## config.mk

```make
export PLATFORM = ihp-sg13g2
export DESIGN_NAME = bg_theme_controller
export DESIGN_NICKNAME = d
export VERILOG_FILES = /design/src/rtl/bg_theme_controller.sv
export SDC_FILE = /design/constraint.sdc
export NUM_CORES = 1
export LEC_CHECK = 0
export BUFFER_PORTS_ARGS = -buffer_cell sg13g2_buf_2
export CAP_MARGIN = 0
export CORE_AREA = 20 20 83 86
export CTS_BUF_LIST = sg13g2_buf_2 sg13g2_buf_4 sg13g2_buf_8
export DETAILED_ROUTE_END_ITERATION = 8
export DIE_AREA = 0 0 103 106
export PLACE_DENSITY = 0.86
export SLEW_MARGIN = 20
export SYNTH_ARGS = -nofsm -noshare
export SYNTH_HDL_FRONTEND = slang
export SYNTH_SLANG_ARGS = --single-unit
```

## constraint.sdc

```tcl
create_clock -name clk -period 3.45 [get_ports clk]
set_clock_uncertainty 0.15 [all_clocks]
set_input_delay 0.345 -clock clk [delete_from_list [all_inputs] [get_ports clk]]
set_output_delay 0.345 -clock clk [all_outputs]
set_load 0.01 [all_outputs]
```

## src/rtl/bg_theme_controller.sv

```systemverilog
// Frame-rate background color sequencer: per-level theme, hit flash and level-change blackout.
// All outputs are registered and decoded from the next state, so they move on the same edge as the state.
module bg_theme_controller #(
  parameter int FLASH_FRAMES = 4,
  parameter int FLASH_COUNT  = 3,
  parameter int TRANS_FRAMES = 60
) (
  input  logic       clk,
  input  logic       resetN,
  input  logic       startOfFrame,
  input  logic       levelUp,
  input  logic       playerHit,
  output logic [7:0] fillRGB,
  output logic [7:0] borderRGB,
  output logic [7:0] bracketRGB,
  output logic [1:0] level,
  output logic       busy,
  output logic       transDone
);

  localparam int MAX_FRAMES = (FLASH_FRAMES > TRANS_FRAMES) ? FLASH_FRAMES : TRANS_FRAMES;
  localparam int CNT_W      = (MAX_FRAMES > 1) ? $clog2(MAX_FRAMES) : 1;
  localparam int FLC_W      = (FLASH_COUNT > 1) ? $clog2(FLASH_COUNT) : 1;

  localparam logic [CNT_W-1:0] FLASH_LAST = CNT_W'(FLASH_FRAMES - 1);
  localparam logic [CNT_W-1:0] TRANS_LAST = CNT_W'(TRANS_FRAMES - 1);
  localparam logic [FLC_W-1:0] PAIR_LAST  = FLC_W'(FLASH_COUNT - 1);

  localparam logic [7:0] BORDER_NORMAL = 8'b111_111_00;
  localparam logic [7:0] BORDER_HIT    = 8'b111_000_00;

  typedef enum logic [1:0] {
    IDLE      = 2'd0,
    FLASH_ON  = 2'd1,
    FLASH_OFF = 2'd2,
    TRANS     = 2'd3
  } state_t;

  state_t           state, state_nx;
  logic [CNT_W-1:0] frame_cnt, frame_nx;
  logic [FLC_W-1:0] flash_cnt, flash_nx;
  logic [1:0]       level_nx;
  logic             done_nx;
  logic [7:0]       fill_nx, border_nx, bracket_nx;

  function automatic logic [7:0] theme(input logic [1:0] lvl);
    case (lvl)
      2'd0:    theme = 8'b000_100_00;
      2'd1:    theme = 8'b000_000_10;
      2'd2:    theme = 8'b100_000_00;
      default: theme = 8'b010_010_01;
    endcase
  endfunction

  // Event pulses are tested before the frame tick so a coincident event overrides a phase end.
  always_comb begin
    // NOTE: every variable gets a default first so no path can leave one unassigned and infer a latch.
    state_nx = state;
    frame_nx = frame_cnt;
    flash_nx = flash_cnt;
    level_nx = level;
    done_nx  = 1'b0;
    case (state)
      IDLE: begin
        if (levelUp) begin
          state_nx = TRANS;
          frame_nx = '0;
        end else if (playerHit) begin
          state_nx = FLASH_ON;
          frame_nx = '0;
          flash_nx = '0;
        end
      end
      FLASH_ON, FLASH_OFF: begin
        if (levelUp) begin
          state_nx = TRANS;
          frame_nx = '0;
        end else if (playerHit) begin
          state_nx = FLASH_ON;
          frame_nx = '0;
          flash_nx = '0;
        end else if (startOfFrame) begin
          if (frame_cnt == FLASH_LAST) begin
            frame_nx = '0;
            if (state == FLASH_ON) begin
              state_nx = FLASH_OFF;
            end else if (flash_cnt == PAIR_LAST) begin
              state_nx = IDLE;
            end else begin
              state_nx = FLASH_ON;
              flash_nx = flash_cnt + FLC_W'(1);
            end
          end else begin
            frame_nx = frame_cnt + CNT_W'(1);
          end
        end
      end
      TRANS: begin
        if (startOfFrame) begin
          if (frame_cnt == TRANS_LAST) begin
            state_nx = IDLE;
            frame_nx = '0;
            level_nx = level + 2'd1;
            done_nx  = 1'b1;
          end else begin
            frame_nx = frame_cnt + CNT_W'(1);
          end
        end
      end
    endcase
  end

  always_comb begin
    fill_nx    = theme(level_nx);
    border_nx  = BORDER_NORMAL;
    bracket_nx = 8'hFF;
    case (state_nx)
      FLASH_ON: begin
        fill_nx   = 8'hFF;
        border_nx = BORDER_HIT;
      end
      TRANS: begin
        fill_nx    = 8'h00;
        bracket_nx = 8'h00;
      end
      default: ;
    endcase
  end

  always_ff @(posedge clk or negedge resetN) begin
    if (!resetN) begin
      state      <= IDLE;
      frame_cnt  <= '0;
      flash_cnt  <= '0;
      level      <= 2'd0;
      fillRGB    <= 8'b000_100_00;
      borderRGB  <= BORDER_NORMAL;
      bracketRGB <= 8'hFF;
      busy       <= 1'b0;
      transDone  <= 1'b0;
    end else begin
      // NOTE: non-blocking assignments so every register samples pre-edge values, whatever the statement order.
      state      <= state_nx;
      frame_cnt  <= frame_nx;
      flash_cnt  <= flash_nx;
      level      <= level_nx;
      fillRGB    <= fill_nx;
      borderRGB  <= border_nx;
      bracketRGB <= bracket_nx;
      busy       <= (state_nx != IDLE);
      transDone  <= done_nx;
    end
  end

endmodule

```

## ihp-sg13g2_excerpts/config.mk

```make
# Some lines of ihp-sg13g2/config.mk
# A value set with ?= is a default, which the design's own settings replace.
export DONT_USE_CELLS += \
sg13g2_lgcp_1 \
sg13g2_sighold \
sg13g2_slgcp_1 \
sg13g2_dfrbp_2
export IO_PLACER_V ?= Metal2
export IO_PLACER_H ?= Metal3
export CORE_MARGIN ?= 17.5
export PLACE_DENSITY ?= 0.65
export MIN_ROUTING_LAYER    ?= Metal2
export MAX_ROUTING_LAYER    ?= Metal5
```

## ihp-sg13g2_excerpts/tech.lef

```lef
# Some lines of ihp-sg13g2/lef/sg13g2_tech.lef
LAYER Metal1
  TYPE ROUTING ;
  DIRECTION HORIZONTAL ;
  PITCH 0.42 ;
  WIDTH 0.16 ;
END Metal1
LAYER Metal2
  TYPE ROUTING ;
  DIRECTION VERTICAL ;
  PITCH 0.48 ;
  WIDTH 0.20 ;
END Metal2
LAYER Metal3
  TYPE ROUTING ;
  DIRECTION HORIZONTAL ;
  PITCH 0.42 ;
  WIDTH 0.20 ;
END Metal3
LAYER Metal4
  TYPE ROUTING ;
  DIRECTION VERTICAL ;
  PITCH 0.48 ;
  WIDTH 0.20 ;
END Metal4
LAYER Metal5
  TYPE ROUTING ;
  DIRECTION HORIZONTAL ;
  PITCH 0.42 ;
  WIDTH 0.20 ;
END Metal5
# Some lines of ihp-sg13g2/lef/sg13g2_stdcell.lef
SITE CoreSite
  CLASS CORE ;
  SIZE 0.48 BY 3.78 ;
END CoreSite
```

## ihp-sg13g2_excerpts/setRC.tcl

```tcl
# Some lines of ihp-sg13g2/setRC.tcl
# kohm/um and pF/um, for estimates until the routed wires are extracted.
set_layer_rc -layer Metal2 -resistance 2.53519E-03 -capacitance 1.69121E-04
set_layer_rc -layer Metal3 -resistance 1.54329E-03 -capacitance 1.82832E-04
set_layer_rc -layer Metal4 -resistance 6.31424E-04 -capacitance 1.66454E-04
set_layer_rc -layer Metal5 -resistance 6.84051E-04 -capacitance 8.57431E-05
set_wire_rc -signal -resistance 2.07259E-03 -capacitance 1.73072E-04
set_wire_rc -clock -resistance 2.48603E-03 -capacitance 1.44812E-04
```

## ihp-sg13g2_excerpts/cells.lib

```liberty
/* Excerpt of the cell library that the flow read, with its values unchanged. It holds, for a
   selection of cell families, the type with the most instances after synthesis of the first run.
   Some cells of the worst setup path after layout of the first run are included. Some of that
   path's arcs have their delay table, with only the index points near the path's slews and loads.
   Of an arc's conditions, only those that set its delay on the path are kept. The other tables are
   samples, cut to their first index points. Everything else is left out. */
/* ihp-sg13g2/lib/sg13g2_stdcell_typ_1p20V_25C.lib */
library (sg13g2_stdcell_typ_1p20V_25C) {
  delay_model : table_lookup;
  capacitive_load_unit (1,pf);
  leakage_power_unit : "1pW";
  time_unit : "1ns";
  voltage_unit : "1V";
  nom_temperature : 25;
  nom_voltage : 1.2;
  operating_conditions (sg13g2_stdcell_typ_1p20V_25C) {
    process : 1;
    temperature : 25;
    voltage : 1.2;
  }
  lu_table_template (TIMING_DELAY_7x7ds1) {
    variable_1 : input_net_transition;
    variable_2 : total_output_net_capacitance;
  }
  power_lut_template (passive_POWER_7x1ds1) {
    variable_1 : input_transition_time;
  }
  cell (sg13g2_a22oi_1) {
    area : 10.8486;
    pin (Y) {
      direction : "output";
      function : "!((A1*A2)+(B1*B2))";
      timing () {
        related_pin : "B1";
        timing_sense : negative_unate;
        timing_type : combinational;
        when : "(A1 * !A2)";
        cell_fall (TIMING_DELAY_7x7ds1) {
          index_1 ("0.0186, 0.0966");
          index_2 ("0.001, 0.0234, 0.039");
          values ( \
            "0.0392895, 0.132523, 0.196442", \
            "0.0650739, 0.169775, 0.234439" \
          );
        }
      }
    }
    pin (A1) {
      direction : "input";
      capacitance : 0.00310361;
    }
    pin (A2) {
      direction : "input";
      capacitance : 0.00309569;
    }
    pin (B1) {
      direction : "input";
      capacitance : 0.00303787;
    }
    pin (B2) {
      direction : "input";
      capacitance : 0.00301539;
    }
  }
  cell (sg13g2_and2_1) {
    area : 9.072;
    pin (X) {
      direction : "output";
      function : "(A*B)";
      timing () {
        related_pin : "B";
        timing_sense : positive_unate;
        timing_type : combinational;
        cell_rise (TIMING_DELAY_7x7ds1) {
          index_1 ("0.174, 0.3294, 0.6408");
          index_2 ("0.001, 0.0234");
          values ( \
            "0.12286, 0.19369", \
            "0.153264, 0.226618", \
            "0.194895, 0.275986" \
          );
        }
      }
    }
    pin (A) {
      direction : "input";
      capacitance : 0.00254256;
    }
    pin (B) {
      direction : "input";
      capacitance : 0.00253612;
    }
  }
  cell (sg13g2_buf_1) {
    area : 7.2576;
    cell_leakage_power : 110.317;
    pin (X) {
      direction : "output";
      function : "A";
    }
    pin (A) {
      direction : "input";
      capacitance : 0.00226339;
    }
  }
  cell (sg13g2_dfrbpq_1) {
    area : 48.9888;
    cell_leakage_power : 510.516;
    pin (Q) {
      direction : "output";
      function : "IQ";
      timing () {
        related_pin : "CLK";
        timing_sense : non_unate;
        timing_type : rising_edge;
        cell_rise (TIMING_DELAY_7x7ds1) {
          index_1 ("0.0186, 0.0966, 0.174");
          index_2 ("0.0234, 0.039");
          values ( \
            "0.221556, 0.264872", \
            "0.259702, 0.303134", \
            "0.28525, 0.328671" \
          );
        }
      }
    }
    pin (CLK) {
      direction : "input";
      capacitance : 0.00276968;
      internal_power () {
        rise_power (passive_POWER_7x1ds1) {
          index_1 ("0.0186, 0.0966");
          values ( \
            "0.0110468, 0.0106605" \
          );
        }
      }
    }
    pin (D) {
      direction : "input";
      capacitance : 0.00141962;
    }
    pin (RESET_B) {
      direction : "input";
      capacitance : 0.00508666;
    }
    ff (IQ,IQN) {
      clear : "RESET_B'";
      clocked_on : "CLK";
      next_state : "D";
    }
  }
  cell (sg13g2_nand3b_1) {
    area : 12.7008;
    pin (Y) {
      direction : "output";
      function : "!(!A_N*B*C)";
      timing () {
        related_pin : "B";
        timing_sense : negative_unate;
        timing_type : combinational;
        cell_fall (TIMING_DELAY_7x7ds1) {
          index_1 ("0.0966, 0.174, 0.3294");
          index_2 ("0.001, 0.0234, 0.039");
          values ( \
            "0.0810279, 0.225939, 0.319727", \
            "0.0980159, 0.25704, 0.352557", \
            "0.121287, 0.31072, 0.413477" \
          );
        }
      }
    }
    pin (A_N) {
      direction : "input";
      capacitance : 0.00222256;
    }
    pin (B) {
      direction : "input";
      capacitance : 0.00297309;
    }
    pin (C) {
      direction : "input";
      capacitance : 0.00298984;
    }
  }
  cell (sg13g2_nor2_1) {
    area : 7.2576;
    cell_leakage_power : 82.9235;
    pin (Y) {
      direction : "output";
      function : "!(A+B)";
    }
    pin (A) {
      direction : "input";
      capacitance : 0.00304068;
    }
    pin (B) {
      direction : "input";
      capacitance : 0.00291906;
    }
  }
  cell (sg13g2_nor4_1) {
    area : 10.8864;
    pin (Y) {
      direction : "output";
      function : "!(A+B+C+D)";
      timing () {
        related_pin : "C";
        timing_sense : negative_unate;
        timing_type : combinational;
        cell_rise (TIMING_DELAY_7x7ds1) {
          index_1 ("0.174, 0.3294");
          index_2 ("0.001, 0.0234");
          values ( \
            "0.138547, 0.414868", \
            "0.163263, 0.464243" \
          );
        }
      }
    }
    pin (A) {
      direction : "input";
      capacitance : 0.00298675;
    }
    pin (B) {
      direction : "input";
      capacitance : 0.003003;
    }
    pin (C) {
      direction : "input";
      capacitance : 0.00297233;
    }
    pin (D) {
      direction : "input";
      capacitance : 0.00283259;
    }
  }
  cell (sg13g2_o21ai_1) {
    area : 9.072;
    cell_leakage_power : 126.64;
    pin (Y) {
      direction : "output";
      function : "!((A1+A2)*B1)";
      timing () {
        related_pin : "A2";
        timing_sense : negative_unate;
        timing_type : combinational;
        cell_rise (TIMING_DELAY_7x7ds1) {
          index_1 ("0.0186, 0.0966, 0.174, 0.3294");
          index_2 ("0.001, 0.0234, 0.039");
          values ( \
            "0.0584838, 0.216364, 0.323736", \
            "0.0878974, 0.251992, 0.359716", \
            "0.108542, 0.286795, 0.394957", \
            "0.138326, 0.351492, 0.466028" \
          );
        }
      }
    }
    pin (A1) {
      direction : "input";
      capacitance : 0.00337155;
    }
    pin (A2) {
      direction : "input";
      capacitance : 0.0033406;
    }
    pin (B1) {
      direction : "input";
      capacitance : 0.00320963;
    }
  }
}
```

## Cells and area after synthesis of the first run, for the excerpt's cell types

Cells by type:

| library cell | count | area (um^2) |
|---|---|---|
| dfrbpq_1 | 21 | 1028.8 |
| buf_1 | 17 | 123.4 |
| nor2_1 | 12 | 87.1 |
| o21ai_1 | 11 | 99.8 |
| and2_1 | 7 | 63.5 |
| nor4_1 | 6 | 65.3 |
| a22oi_1 | 4 | 43.4 |
| nand3b_1 | 2 | 25.4 |
| types not in the excerpt (23) | 65 | 649.6 |
| total | 145 | 2186.2 |

## Slew, load and delay along the final worst setup path of the first run

Extracted parasitics: loads include the wires, and delays are computed at the effective capacitance, not at the whole load.

- Kind: flip-flop to flip-flop
- Launch clock arrival: 0.1946 ns

Arc by arc:

| library cell | timing arc | edges | wire delay to the input (ns) | input slew (ns) | load capacitance (pF) | arc delay (ns) |
|---|---|---|---|---|---|---|
| dfrbpq_1 | CLK to Q | rise to rise | 0.0000 | 0.0621 | 0.0262 | 0.2505 |
| nand3b_1 | B to Y | rise to fall | 0.0005 | 0.1124 | 0.0302 | 0.2727 |
| nor4_1 | C to Y | fall to rise | 0.0004 | 0.2674 | 0.0223 | 0.4299 |
| and2_1 | B to X | rise to rise | 0.0003 | 0.4288 | 0.0036 | 0.1754 |
| a22oi_1 | B1 to Y | rise to fall | 0.0000 | 0.0391 | 0.0100 | 0.0846 |
| o21ai_1 | A2 to Y | fall to rise | 0.0002 | 0.0994 | 0.0065 | 0.1289 |

- Arrival: 1.5380 ns
- Data required time: 3.3602 ns
- Path slack: 1.8222 ns

==> PnR_summary.wiki, run 1 <==
{| class="wikitable"
! Metric !! Value
|-
| Run status || finished, final reports clean
|-
| Cell Area, Placed || 2290 um2
|-
| Setup violation total in the final timing report || 0
|-
| Core box area || 3774 um2
|-
| Number of filler instances in the final layout || 212
|-
| Post-synthesis instance total || 145
|-
| Worst-case headroom to the max-slew limit || 82.90%
|-
| Critical path's slowest cell || nor4_1
|-
| Worst EP required || 3.36 ns
|-
| Share of the core filled with cells || 62.31%
|-
| Clock root buffer || buf_2
|-
| Number of diodes || 0
|-
| Sequential Area || 1029 um2
|-
| First-pass GRT wire length || 6.220 mm
|-
| Worst-path fanout max || 7
|-
| Area growth syn-to-layout || 7.552%
|-
| Number of antenna violations at the first check in global routing || 0
|-
| RSZ-0062 raised after global routing || no
|-
| Period minus WS final || 1.628 ns
|-
| Worst Setup End Kind || flip-flop
|-
| First-pass DRT Iterations || 4
|-
| Port Buf Inserts || 27
|-
| Sum of routed wire length over all layers || 3.932 mm
|-
| Mean area per synthesized cell || 15.08 um2
|-
| Area of the multi-input gates || 894.5 um2
|-
| Seq/Total Area, Yosys || 47.06%
|-
| Clk Latency, worst-skew pair || 0.20 ns
|-
| Most common cell in the netlist || dfrbpq_1
|-
| Max incr delay on CP || 0.43 ns
|-
| Critical path data arrival time || 1.54 ns
|-
| Detailed Route Iter0 Violations || 146
|-
| Category of the worst setup path launch point || flip-flop
|-
| Post-CTS repair timing setup buffer count || 0
|-
| Number of buffers created by CTS || 5
|-
| Number of gates given a new drive strength after cts || 0
|-
| Final critical-path share of the clock period || 47.18%
|-
| Total power consumption of the routed design || 0.5737 mW
|-
| Number of well taps || 0
|-
| Cell type contributing the most total cell area after synthesis || dfrbpq_1
|-
| Vias in the first global route || 991
|-
| Final hold vios || 0
|-
| Overall track demand over capacity in global routing || 5.211%
|-
| Worst min-delay path class || reg -> reg
|-
| Pins over their slew limit || 0
|-
| Post-route cell area || 2351 um2
|-
| CP top delay family || simple AND/OR/NAND/NOR gates
|-
| CP Cell Sequence || nand3b_1 > nor4_1 > and2_1 > a22oi_1 > o21ai_1
|-
| Maximum number of pins on one net before global-route repair || 9
|-
| Nets@finish || 170
|-
| Max frequency || 614.3 MHz
|-
| Number of distinct library cell variants in the gate-level netlist after synthesis || 31
|-
| Deepest clock path buffer count || 2
|-
| Area share of the leading cell type in the synthesized netlist || 47.06%
|-
| Class of the most critical setup path || reg -> reg
|-
| Height of the die || 106 um
|-
| Number of warnings reported in the yosys synthesis log || 1
|-
| Tightest hold margin || 0.1895 ns
|-
| Pleak || 98.38 nW
|-
| Die area || 10920 um2
|-
| ANT nets after route || 0
|-
| Power density relative to cell area || 244.0 nW/um2
|-
| Critical hold path startpoint || level[1]
|-
| Drt via density || 6.223
|-
| Least-Margin Pin Slew || 0.4288 ns
|-
| Setup TNS || 0 ns
|-
| Number of buffer and inverter instances along the worst setup path || 0
|-
| Max-Cap Viols || 0
|-
| Number of clock sinks || 21
|-
| TritonCTS clock tree || built
|-
| Count of standard-cell rows || 16
|-
| Routed length per instance || 23.69 um
|-
| Final HPWL DP || 3.140 mm
|-
| Leading post-synthesis cells by cell area || dfrbpq_1 47%, buf_1 5.6%, o21ai_1 4.6%, nor2_1 4.0%, nor4_1 3.0%
|-
| Launching instance or port of the critical path || frame_cnt[0]
|-
| Max-fanout violation count || 0
|-
| Effective utilization at floorplan || 57.93%
|-
| Number of primary I/O pins || 33
|-
| H-tree levels || 2
|-
| Hold-fix buffers at CTS || 0
|-
| Grt total ovfl || 0
|-
| Gpl congestion || 0.5728
|-
| Cell Area, Synth || 2186 um2
|-
| Routed vias || 1033
|-
| Share of final-layout standard cells stronger than drive strength 1 || 22.29%
|-
| Die boundary width || 103 um
|-
| Most frequently used flop master after synthesis || dfrbpq_1
|-
| Synth top cells by count || 21 x dfrbpq_1, 17 x buf_1, 12 x nor2_1, 11 x o21ai_1, 9 x inv_1
|-
| Register bit count reported by yosys || 21
|-
| Number of DRC violations after detailed routing || 0
|-
| Reg2reg start || frame_cnt[0]
|-
| Clock slew at the register clock pins of the worst setup and hold paths || 0.06 ns
|-
| Worst IR drop on VDD || 1756 uV
|}
==> layer usage <==
metal	global-route usage, %	routed length [um]	up-vias
Metal1	-	-	527
Metal2	13.56	1975	463
Metal3	8.032	1760	43
Metal4	0.09195	196	0
Metal5	0	0	-
==> power breakdown <==
group / internal [mW] / total, mW / switching [mW]
sequential: 0.366 / 0.393 / 0.0271
clock: 0.0315 / 0.0823 / 0.0507
combinational: 0.0434 / 0.0980 / 0.0546
==> worst reg2reg max path: cells and delay by family, from the launching register on <==
kind            cells  stage delay (ns)
simple gates        3             0.88
flops               1             0.25
compound gates      2             0.21
==> per-stage QoR <==
stage	setup slack, ns	cells
final	1.822	166
after global routing	1.731	166
after detailed placement	1.875	158
after floorplan	2.158	148
after global placement	2.001	158
after CTS	1.882	166
==> cell usage in the layout (no fill, tap or decap), types with 3 or more instances in the layout <==
cell type | netlist | layout
and2_1 | 7 | 7
nor4_1 | 6 | 6
nand2_1 | 6 | 6
o21ai_1 | 11 | 11
buf_1 | 17 | 5
dfrbpq_1 | 21 | 21
nand3_1 | 6 | 6
tiehi | 1 | 3
nor3_1 | 4 | 4
or2_2 | 3 | 3
inv_1 | 9 | 12
nor2_1 | 12 | 12
nand2b_1 | 4 | 4
a22oi_1 | 4 | 4
buf_2 | 1 | 32
a21o_1 | 5 | 5
a21oi_1 | 7 | 7
==> path summary, 6_finish.rpt <==
kind | to | slack [ns] | depth (start not counted)
min reg2reg | fillRGB[4] | 0.19 | 1
min | fillRGB[4] | 0.19 | 1
max reg2reg | flash_cnt[1] | 1.82 | 5
min in group asynchronous | level[1] | 0.24 | 1
max | flash_cnt[1] | 1.82 | 5
max in group asynchronous | state[1] | 2.64 | 2
==> layout make-up <==
type,instances,area share [%]
Tie cell,5,1.543
Inverter,9,2.083
Clock buffer,5,1.929
Timing Repair Buffer,32,11.96
Clock inverter,3,0.6944
Multi-Input combinational cell,91,38.04
Sequential cell,21,43.75
==> flip-flops by register name, indices dropped and copies added, names as in the netlist <==
name / cells
fillRGB: 5
state: 2
bracketRGB: 1
flash_cnt: 2
frame_cnt: 6
busy: 1
transDone: 1
borderRGB: 1
level: 2
==> cell families after synthesis <==
| logic type | Yosys count | share of synthesized area (%) |
|---|---|---|
| and+or+nand+nor | 59 | 25.23 |
| buffers and inverters | 31 | 11.37 |
| DFF | 21 | 47.06 |
| AOI/OAI and AO/OA | 28 | 13.02 |
| other | 2 | 0.6639 |
| xor gates and xnor gates | 4 | 2.656 |
(Power assumes the default switching activity.)
==> inputs of run 2 (changes only) <==
CORE_AREA = unset   (was 20 20 83 86)
CORE_MARGIN = 20   (was unset)
CORE_UTILIZATION = 55   (was unset)
DIE_AREA = unset   (was 0 0 103 106)
PLACE_DENSITY = 0.85   (was 0.86)
clock period = 1.5 ns   (was 3.45 ns; I/O delays follow)
==> run 2 against run 1 <==
Compared with the run above:
- combinational power increased to 2.5 times the previous value
- sequential cell count unchanged
- clock-buffer cell count unchanged
- worst hold slack got worse by 0.17 ns
- critical path type unchanged
- register-to-register slack got worse by 1.8 ns
==> PnR_summary.wiki, run 2 (synthesized netlist as in run 1, its figures left out) <==
{| class="wikitable"
! Metric !! Value
|-
| Gpl congestion || 0.4897 (-15%)
|-
| Number of buffers created by CTS || 5 (unchanged)
|-
| Max FFs per register || 6 (unchanged)
|-
| Max-fanout violation count || 0 (unchanged)
|-
| H-tree levels || 2 (unchanged)
|-
| Clock slew at the register clock pins of the worst setup and hold paths || 0.07 ns (about the same)
|-
| Maximum number of pins on one net before global-route repair || 9 (unchanged)
|-
| Clock power frac || 14.4% (about the same)
|-
| Clk Latency, worst-skew pair || 0.19 ns (about the same)
|-
| Least-Margin Pin Slew || 0.3870 ns (-0.04177 ns)
|-
| Worst Setup End Kind || flip-flop
|-
| First-pass DRT Iterations || 4 (unchanged)
|-
| Die boundary width || 103.1 um (about the same)
|-
| Pint || 1.031 mW (+130%)
|-
| Metal4 capacity usage during global routing || 0.1818% (+0.090 points)
|-
| Class of the most critical setup path || reg -> reg
|-
| Pins over their slew limit || 0 (unchanged)
|-
| Drt via density || 6.236 (+0.20%)
|-
| RSZ-0062 raised after global routing || yes
|-
| Post-route cell area || 2417 um2 (+2.8%)
|-
| Routed vias || 1085 (+5.0%)
|-
| Critical path data arrival time || 1.38 ns (-0.16 ns)
|-
| Sw frac || 23.36% (+0.26 points)
|-
| Effective utilization at floorplan || 61.32% (+3.4 points)
|-
| Metal2 routing resource usage after global routing || 15.41% (+1.8 points)
|-
| Die area || 10620 um2 (-2.7%)
|-
| Height of the die || 103.1 um (-2.8%)
|-
| Number of antenna violations at the first check in global routing || 0 (unchanged)
|-
| Worst IR drop on VDD || 2610 uV (+49%)
|-
| Max-Cap Viols || 0 (unchanged)
|-
| Number of well taps || 0 (unchanged)
|-
| Area of the multi-input gates || 894.5 um2 (unchanged)
|-
| Core box area || 3565 um2 (-5.5%)
|-
| Largest register by flop count || frame_cnt
|-
| Tightest hold margin || 0.01792 ns (-0.1716 ns)
|-
| Largest registers || frame_cnt: 6 flops, fillRGB: 5 flops
|-
| Sum of routed wire length over all layers || 4.323 mm (+9.9%)
|-
| Number of clock sinks || 21 (unchanged)
|-
| Nets@finish || 178 (+4.7%)
|-
| Number of diodes || 0 (unchanged)
|-
| ANT nets after route || 0 (unchanged)
|-
| Run status || finished, final reports clean
|-
| Period minus WS final || 1.468 ns (-0.1595 ns)
|-
| Final critical-path share of the clock period || 97.89% (+51 points)
|-
| Port Buf Inserts || 27 (unchanged)
|-
| Detailed Route Iter0 Violations || 136 (-6.8%)
|-
| Flop pwr share || 67.3% (-1.3 points)
|-
| Overall track demand over capacity in global routing || 5.625% (+0.41 points)
|-
| Psw || 0.3143 mW (+140%)
|-
| Category of the worst setup path launch point || flip-flop
|-
| Cell Area, Placed || 2326 um2 (+1.6%)
|-
| Final hold vios || 0 (unchanged)
|-
| Worst min-delay path class || in -> async
|-
| Most frequent cells in the layout || 33 x buf_2, 19 x dfrbpq_1, 12 x nor2_1, 12 x buf_1
|-
| Worst EP required || 1.41 ns (-1.95 ns)
|-
| Final HPWL DP || 3.302 mm (+5.2%)
|-
| Metal3 Usage GRT || 7.932% (-0.099 points)
|-
| Vias in the first global route || 1033 (+4.2%)
|-
| Setup violation total in the final timing report || 0 (unchanged)
|-
| Share of final-layout standard cells stronger than drive strength 1 || 23.56% (+1.3 points)
|-
| Pleak || 86.85 nW (-12%)
|-
| Count of standard-cell rows || 15 (-1)
|-
| Share of the core filled with cells || 67.79% (+5.5 points)
|-
| Area growth syn-to-layout || 10.54%
|-
| Max frequency || 681.1 MHz (+11%)
|-
| Sequential Area || 1032 um2 (+0.35%)
|-
| First-pass GRT wire length || 6.624 mm (+6.5%)
|-
| Worst-path fanout max || 6 (-1)
|-
| Power density relative to cell area || 556.6 nW/um2 (+130%)
|-
| Number of filler instances in the final layout || 167 (-21%)
|-
| Commonest non-fill, non-tap cell in the layout || buf_2
|-
| Cell total after placement || 163 (+3.2%)
|-
| Post-layout instance count excluding filler cells || 174 (+4.8%)
|-
| Power share of the combinational group || 18.3% (+1.2 points)
|-
| TritonCTS clock tree || built
|-
| Clock root buffer || buf_2
|-
| Deepest clock path buffer count || 2 (unchanged)
|-
| Number of DRC violations after detailed routing || 0 (unchanged)
|-
| Number of primary I/O pins || 33 (unchanged)
|-
| Routed length per instance || 24.84 um (+4.9%)
|-
| Worst-case headroom to the max-slew limit || 84.56% (+1.7 points)
|-
| Grt total ovfl || 0 (unchanged)
|-
| Most crowded layer after global routing || Metal2
|}
[run 2: changes by cell type in the layout (fill, tap and decap cells not counted), sizes merged]
cell / previous run / this run
buf: 37 / 45
[run 2: final cells by class]
type	count	share of cell area, %
Tie cell	5	1.502
Clock inverter	3	0.6757
Sequential cell	21	42.72
Timing Repair Buffer	40	14.11
Clock buffer	5	1.877
Multi-Input combinational cell	91	37.01
Inverter	9	2.102
[run 2: routing by layer]
metal	share of wire [%]	vias to the layer above	wire length (um)
Metal1	-	545	-
Metal2	56	488	2404
Metal3	39	52	1685
Metal4	5.4	0	234
Metal5	0	-	0
[run 2: final timing paths]
check                             start  slack [ns]  depth (start not counted)      endpoint
min in group clk              playerHit        0.02                          2  flash_cnt[0]
setup / recovery           frame_cnt[1]        0.03                          6  flash_cnt[1]
setup reg to reg           frame_cnt[1]        0.03                          6  flash_cnt[1]
max in group asynchronous        resetN        0.88                          2  flash_cnt[1]
hold / removal                   resetN        0.02                          1    fillRGB[7]
hold reg to reg            frame_cnt[1]        0.19                          2  frame_cnt[1]
[run 2: worst max-delay path, stage by stage, from the launching register on]
cell and delay [ns]:
dfrbpq_2 0.22, nand3b_1 0.18, buf_1 0.13, nor4_1 0.34, and2_1 0.17, a22oi_1 0.06
o21ai_1 0.10
[run 2: power groups by stage]
| stage | logic, mW | clock network (mW) | registers (mW) |
|---|---|---|---|
| CTS | 0.234 | 0.199 | 0.898 |
| global placement | 0.222 | 0 | 0.905 |
| detailed placement | 0.231 | 0 | 0.912 |
| global route | 0.275 | 0.219 | 0.913 |
| finish | 0.246 | 0.194 | 0.906 |
| floorplan | 0.170 | 0 | 0.903 |
[run 2: repair_timing]
action | 4_1_cts | 5_1_grt
gates resized for setup | 0 | 4
setup buffers | 0 | 3
hold buffers | 0 | 0
setup endpoints to repair | 0 | 6
[run 2: through the flow]
step	worst slack (ns)	power [mW]	setup TNS, ns
4_1_cts	0.01803	1.331	0
3_3_place_gp	0.1175	1.127	0
5_1_grt	-0.06013	1.407	-0.1891
3_5_place_dp	0.02879	1.143	0
6_report	0.03172	1.345	0
2_1_floorplan	0.2444	1.073	0
==> inputs of run 3 (changes only) <==
CORE_AREA = 20 20 83 86   (was unset)
CORE_MARGIN = unset   (was 20)
CORE_UTILIZATION = unset   (was 55)
DIE_AREA = 0 0 103 106   (was unset)
PLACE_DENSITY = 0.86   (was 0.85)
clock period = 1.9 ns   (was 1.5 ns; I/O delays follow)
==> run 3 against run 2 <==
Compared with the run above:
- sequential power decreased by 21%
- combinational power decreased by 30%
- non-clock buffer count decreased by 8
- sequential cell count unchanged
- critical path type unchanged
- register-to-register slack improved by 0.26 ns
- via count decreased by 6.0%
- die area increased by 2.8%
- global-route usage decreased by 0.51 points
==> PnR_summary.wiki, run 3 (synthesized netlist as in run 1, its figures left out) <==
{| class="wikitable"
! Metric !! Value
|-
| Flop pwr share || 68.9% (+1.6 points)
|-
| Clk Latency, worst-skew pair || 0.19 ns (about the same)
|-
| Effective utilization at floorplan || 57.93% (-3.4 points)
|-
| Area growth syn-to-layout || 7.552%
|-
| Number of DRC violations after detailed routing || 0 (unchanged)
|-
| Hold endpoint || flash_cnt[0]
|-
| Max frequency || 622.4 MHz (-8.6%)
|-
| H-tree levels || 2 (unchanged)
|-
| Terminus of the critical flop-to-flop path || flash_cnt[1]
|-
| Clock root buffer || buf_2
|-
| Pint || 0.8007 mW (-22%)
|-
| Pins over their slew limit || 0 (unchanged)
|-
| Core box area || 3774 um2 (+5.9%)
|-
| Period minus WS final || 1.607 ns (+0.1383 ns)
|-
| Nets@finish || 170 (-4.5%)
|-
| Worst IR drop on VDD || 2875 uV (+10%)
|-
| Clock power frac || 14.5% (about the same)
|-
| Clock slew at the register clock pins of the worst setup and hold paths || 0.07 ns (about the same)
|-
| First-pass GRT wire length || 6.084 mm (-8.2%)
|-
| Pleak || 99.56 nW (+15%)
|-
| Class of the most critical setup path || reg -> reg
|-
| Critical path data arrival time || 1.53 ns (+0.15 ns)
|-
| Total power consumption of the routed design || 1.036 mW (-23%)
|-
| Critical hold path startpoint || playerHit
|-
| Max-Cap Viols || 0 (unchanged)
|-
| Share of final-layout standard cells stronger than drive strength 1 || 22.29% (-1.3 points)
|-
| Worst min-delay path class || in -> reg
|-
| Run status || finished, final reports clean
|-
| Area of the multi-input gates || 894.5 um2 (unchanged)
|-
| Number of gates given a new drive strength after cts || 0 (unchanged)
|-
| Die boundary width || 103 um (about the same)
|-
| Sequential Area || 1029 um2 (-0.35%)
|-
| First-pass DRT Iterations || 4 (unchanged)
|-
| Gpl congestion || 0.5787 (+18%)
|-
| Worst-case headroom to the max-slew limit || 84.02% (-0.54 points)
|-
| Tightest hold margin || 0.04266 ns (+0.02475 ns)
|-
| Number of primary I/O pins || 33 (unchanged)
|-
| Routed vias || 1020 (-6.0%)
|-
| RSZ-0062 raised after global routing || no
|-
| Launching instance or port of the critical path || frame_cnt[0]
|-
| Setup TNS || 0 ns (unchanged)
|-
| Largest registers || frame_cnt: 6 flops, fillRGB: 5 flops
|-
| Post-layout instance count excluding filler cells || 166 (-4.6%)
|-
| Number of clock sinks || 21 (unchanged)
|-
| Worst-path fanout max || 7 (+1)
|-
| Worst EP required || 1.82 ns (+0.41 ns)
|-
| Psw || 0.2348 mW (-25%)
|-
| Port Buf Inserts || 27 (unchanged)
|-
| Detailed Route Iter0 Violations || 150 (+10%)
|-
| Post-CTS repair timing setup buffer count || 0 (unchanged)
|-
| Most frequent cells in the layout || 32 x buf_2, 21 x dfrbpq_1, 12 x inv_1, 12 x nor2_1, 11 x o21ai_1
|-
| Worst Setup End Kind || flip-flop
|-
| Deepest clock path buffer count || 2 (unchanged)
|-
| Max-fanout violation count || 0 (unchanged)
|-
| Hold-fix buffers at CTS || 0 (unchanged)
|-
| Setup violation total in the final timing report || 0 (unchanged)
|-
| Max FFs per register || 6 (unchanged)
|-
| Share of the core filled with cells || 62.31% (-5.5 points)
|-
| Sum of routed wire length over all layers || 3.804 mm (-12%)
|-
| Drt via density || 6.145 (-1.5%)
|-
| Number of diodes || 0 (unchanged)
|-
| Largest register by flop count || frame_cnt
|-
| Power share of the combinational group || 16.7% (-1.6 points)
|-
| Hold path depth || 2
|-
| Final HPWL DP || 3.041 mm (-7.9%)
|-
| Worst Reg2Reg Path Length in Cells || 5 (-1)
|-
| Count of standard-cell rows || 16 (+1)
|-
| Routed length per instance || 22.92 um (-7.8%)
|-
| Number of antenna violations at the first check in global routing || 0 (unchanged)
|-
| Category of the worst setup path launch point || flip-flop
|-
| Overall track demand over capacity in global routing || 5.115% (-0.51 points)
|-
| TritonCTS clock tree || built
|-
| Reg2reg start || frame_cnt[0]
|-
| Commonest non-fill, non-tap cell in the layout || buf_2
|-
| Maximum number of pins on one net before global-route repair || 9 (unchanged)
|-
| Power density relative to cell area || 440.4 nW/um2 (-21%)
|-
| Sw frac || 22.67% (-0.69 points)
|-
| Number of well taps || 0 (unchanged)
|-
| Die area || 10920 um2 (+2.8%)
|-
| Final critical-path share of the clock period || 84.56% (-13 points)
|-
| Cell total after placement || 158 (-3.1%)
|-
| Height of the die || 106 um (+2.9%)
|-
| Number of filler instances in the final layout || 201 (+20%)
|-
| Number of buffers created by CTS || 5 (unchanged)
|-
| Grt total ovfl || 0 (unchanged)
|-
| Least-Margin Pin Slew || 0.4007 ns (+0.01366 ns)
|-
| Vias in the first global route || 988 (-4.4%)
|-
| Final hold vios || 0 (unchanged)
|-
| ANT nets after route || 0 (unchanged)
|-
| R2R setup slack || 0.29 ns (+0.26 ns)
|}
[run 3: per-stage QoR]
step	setup slack, ns	instance area (um2)
after CTS	0.3305	2351
final	0.2934	2351
after global routing	0.1862	2351
after detailed placement	0.3725	2290
after floorplan	0.6444	2208
after global placement	0.4932	2290
[run 3: worst max-delay path by stage]
stage                         endpoint  slack (ns)  depth (start not counted)
after floorplan             fillRGB[6]        0.64                          6
after global placement      fillRGB[6]        0.49                          5
after detailed placement  flash_cnt[1]        0.37                          5
after CTS                 flash_cnt[1]        0.33                          5
after global routing      flash_cnt[1]        0.19                          5
final                     flash_cnt[1]        0.29                          5
[run 3: critical path, cell delays in order, from the launching register on]
cell	delay, ns
dfrbpq_1	0.25
nand3b_1	0.27
nor4_1	0.41
a21oi_1	0.19
o21ai_1	0.15
o21ai_1	0.07
[run 3: per-layer routing]
layer / global-route usage [%] / vias up / wire (um)
Metal1: - / 524 / -
Metal2: 13.06 / 462 / 1903
Metal3: 8.130 / 34 / 1774
Metal4: 0 / 0 / 126
Metal5: 0 / - / 0
[run 3: power groups by stage]
stage | clock [mW] | combinational [mW] | sequential (mW)
global route | 0.170 | 0.195 | 0.720
global placement | 0 | 0.166 | 0.715
detailed placement | 0 | 0.171 | 0.722
CTS | 0.153 | 0.173 | 0.712
finish | 0.150 | 0.173 | 0.713
floorplan | 0 | 0.134 | 0.713
[run 3: area by class of cell]
| type | instances | share of cell area [%] |
|---|---|---|
| Timing Repair Buffer | 32 | 11.96 |
| Clock buffer | 5 | 1.929 |
| Inverter | 9 | 2.083 |
| Clock inverter | 3 | 0.6944 |
| Tie cell | 5 | 1.543 |
| Sequential cell | 21 | 43.75 |
| Multi-Input combinational cell | 91 | 38.04 |
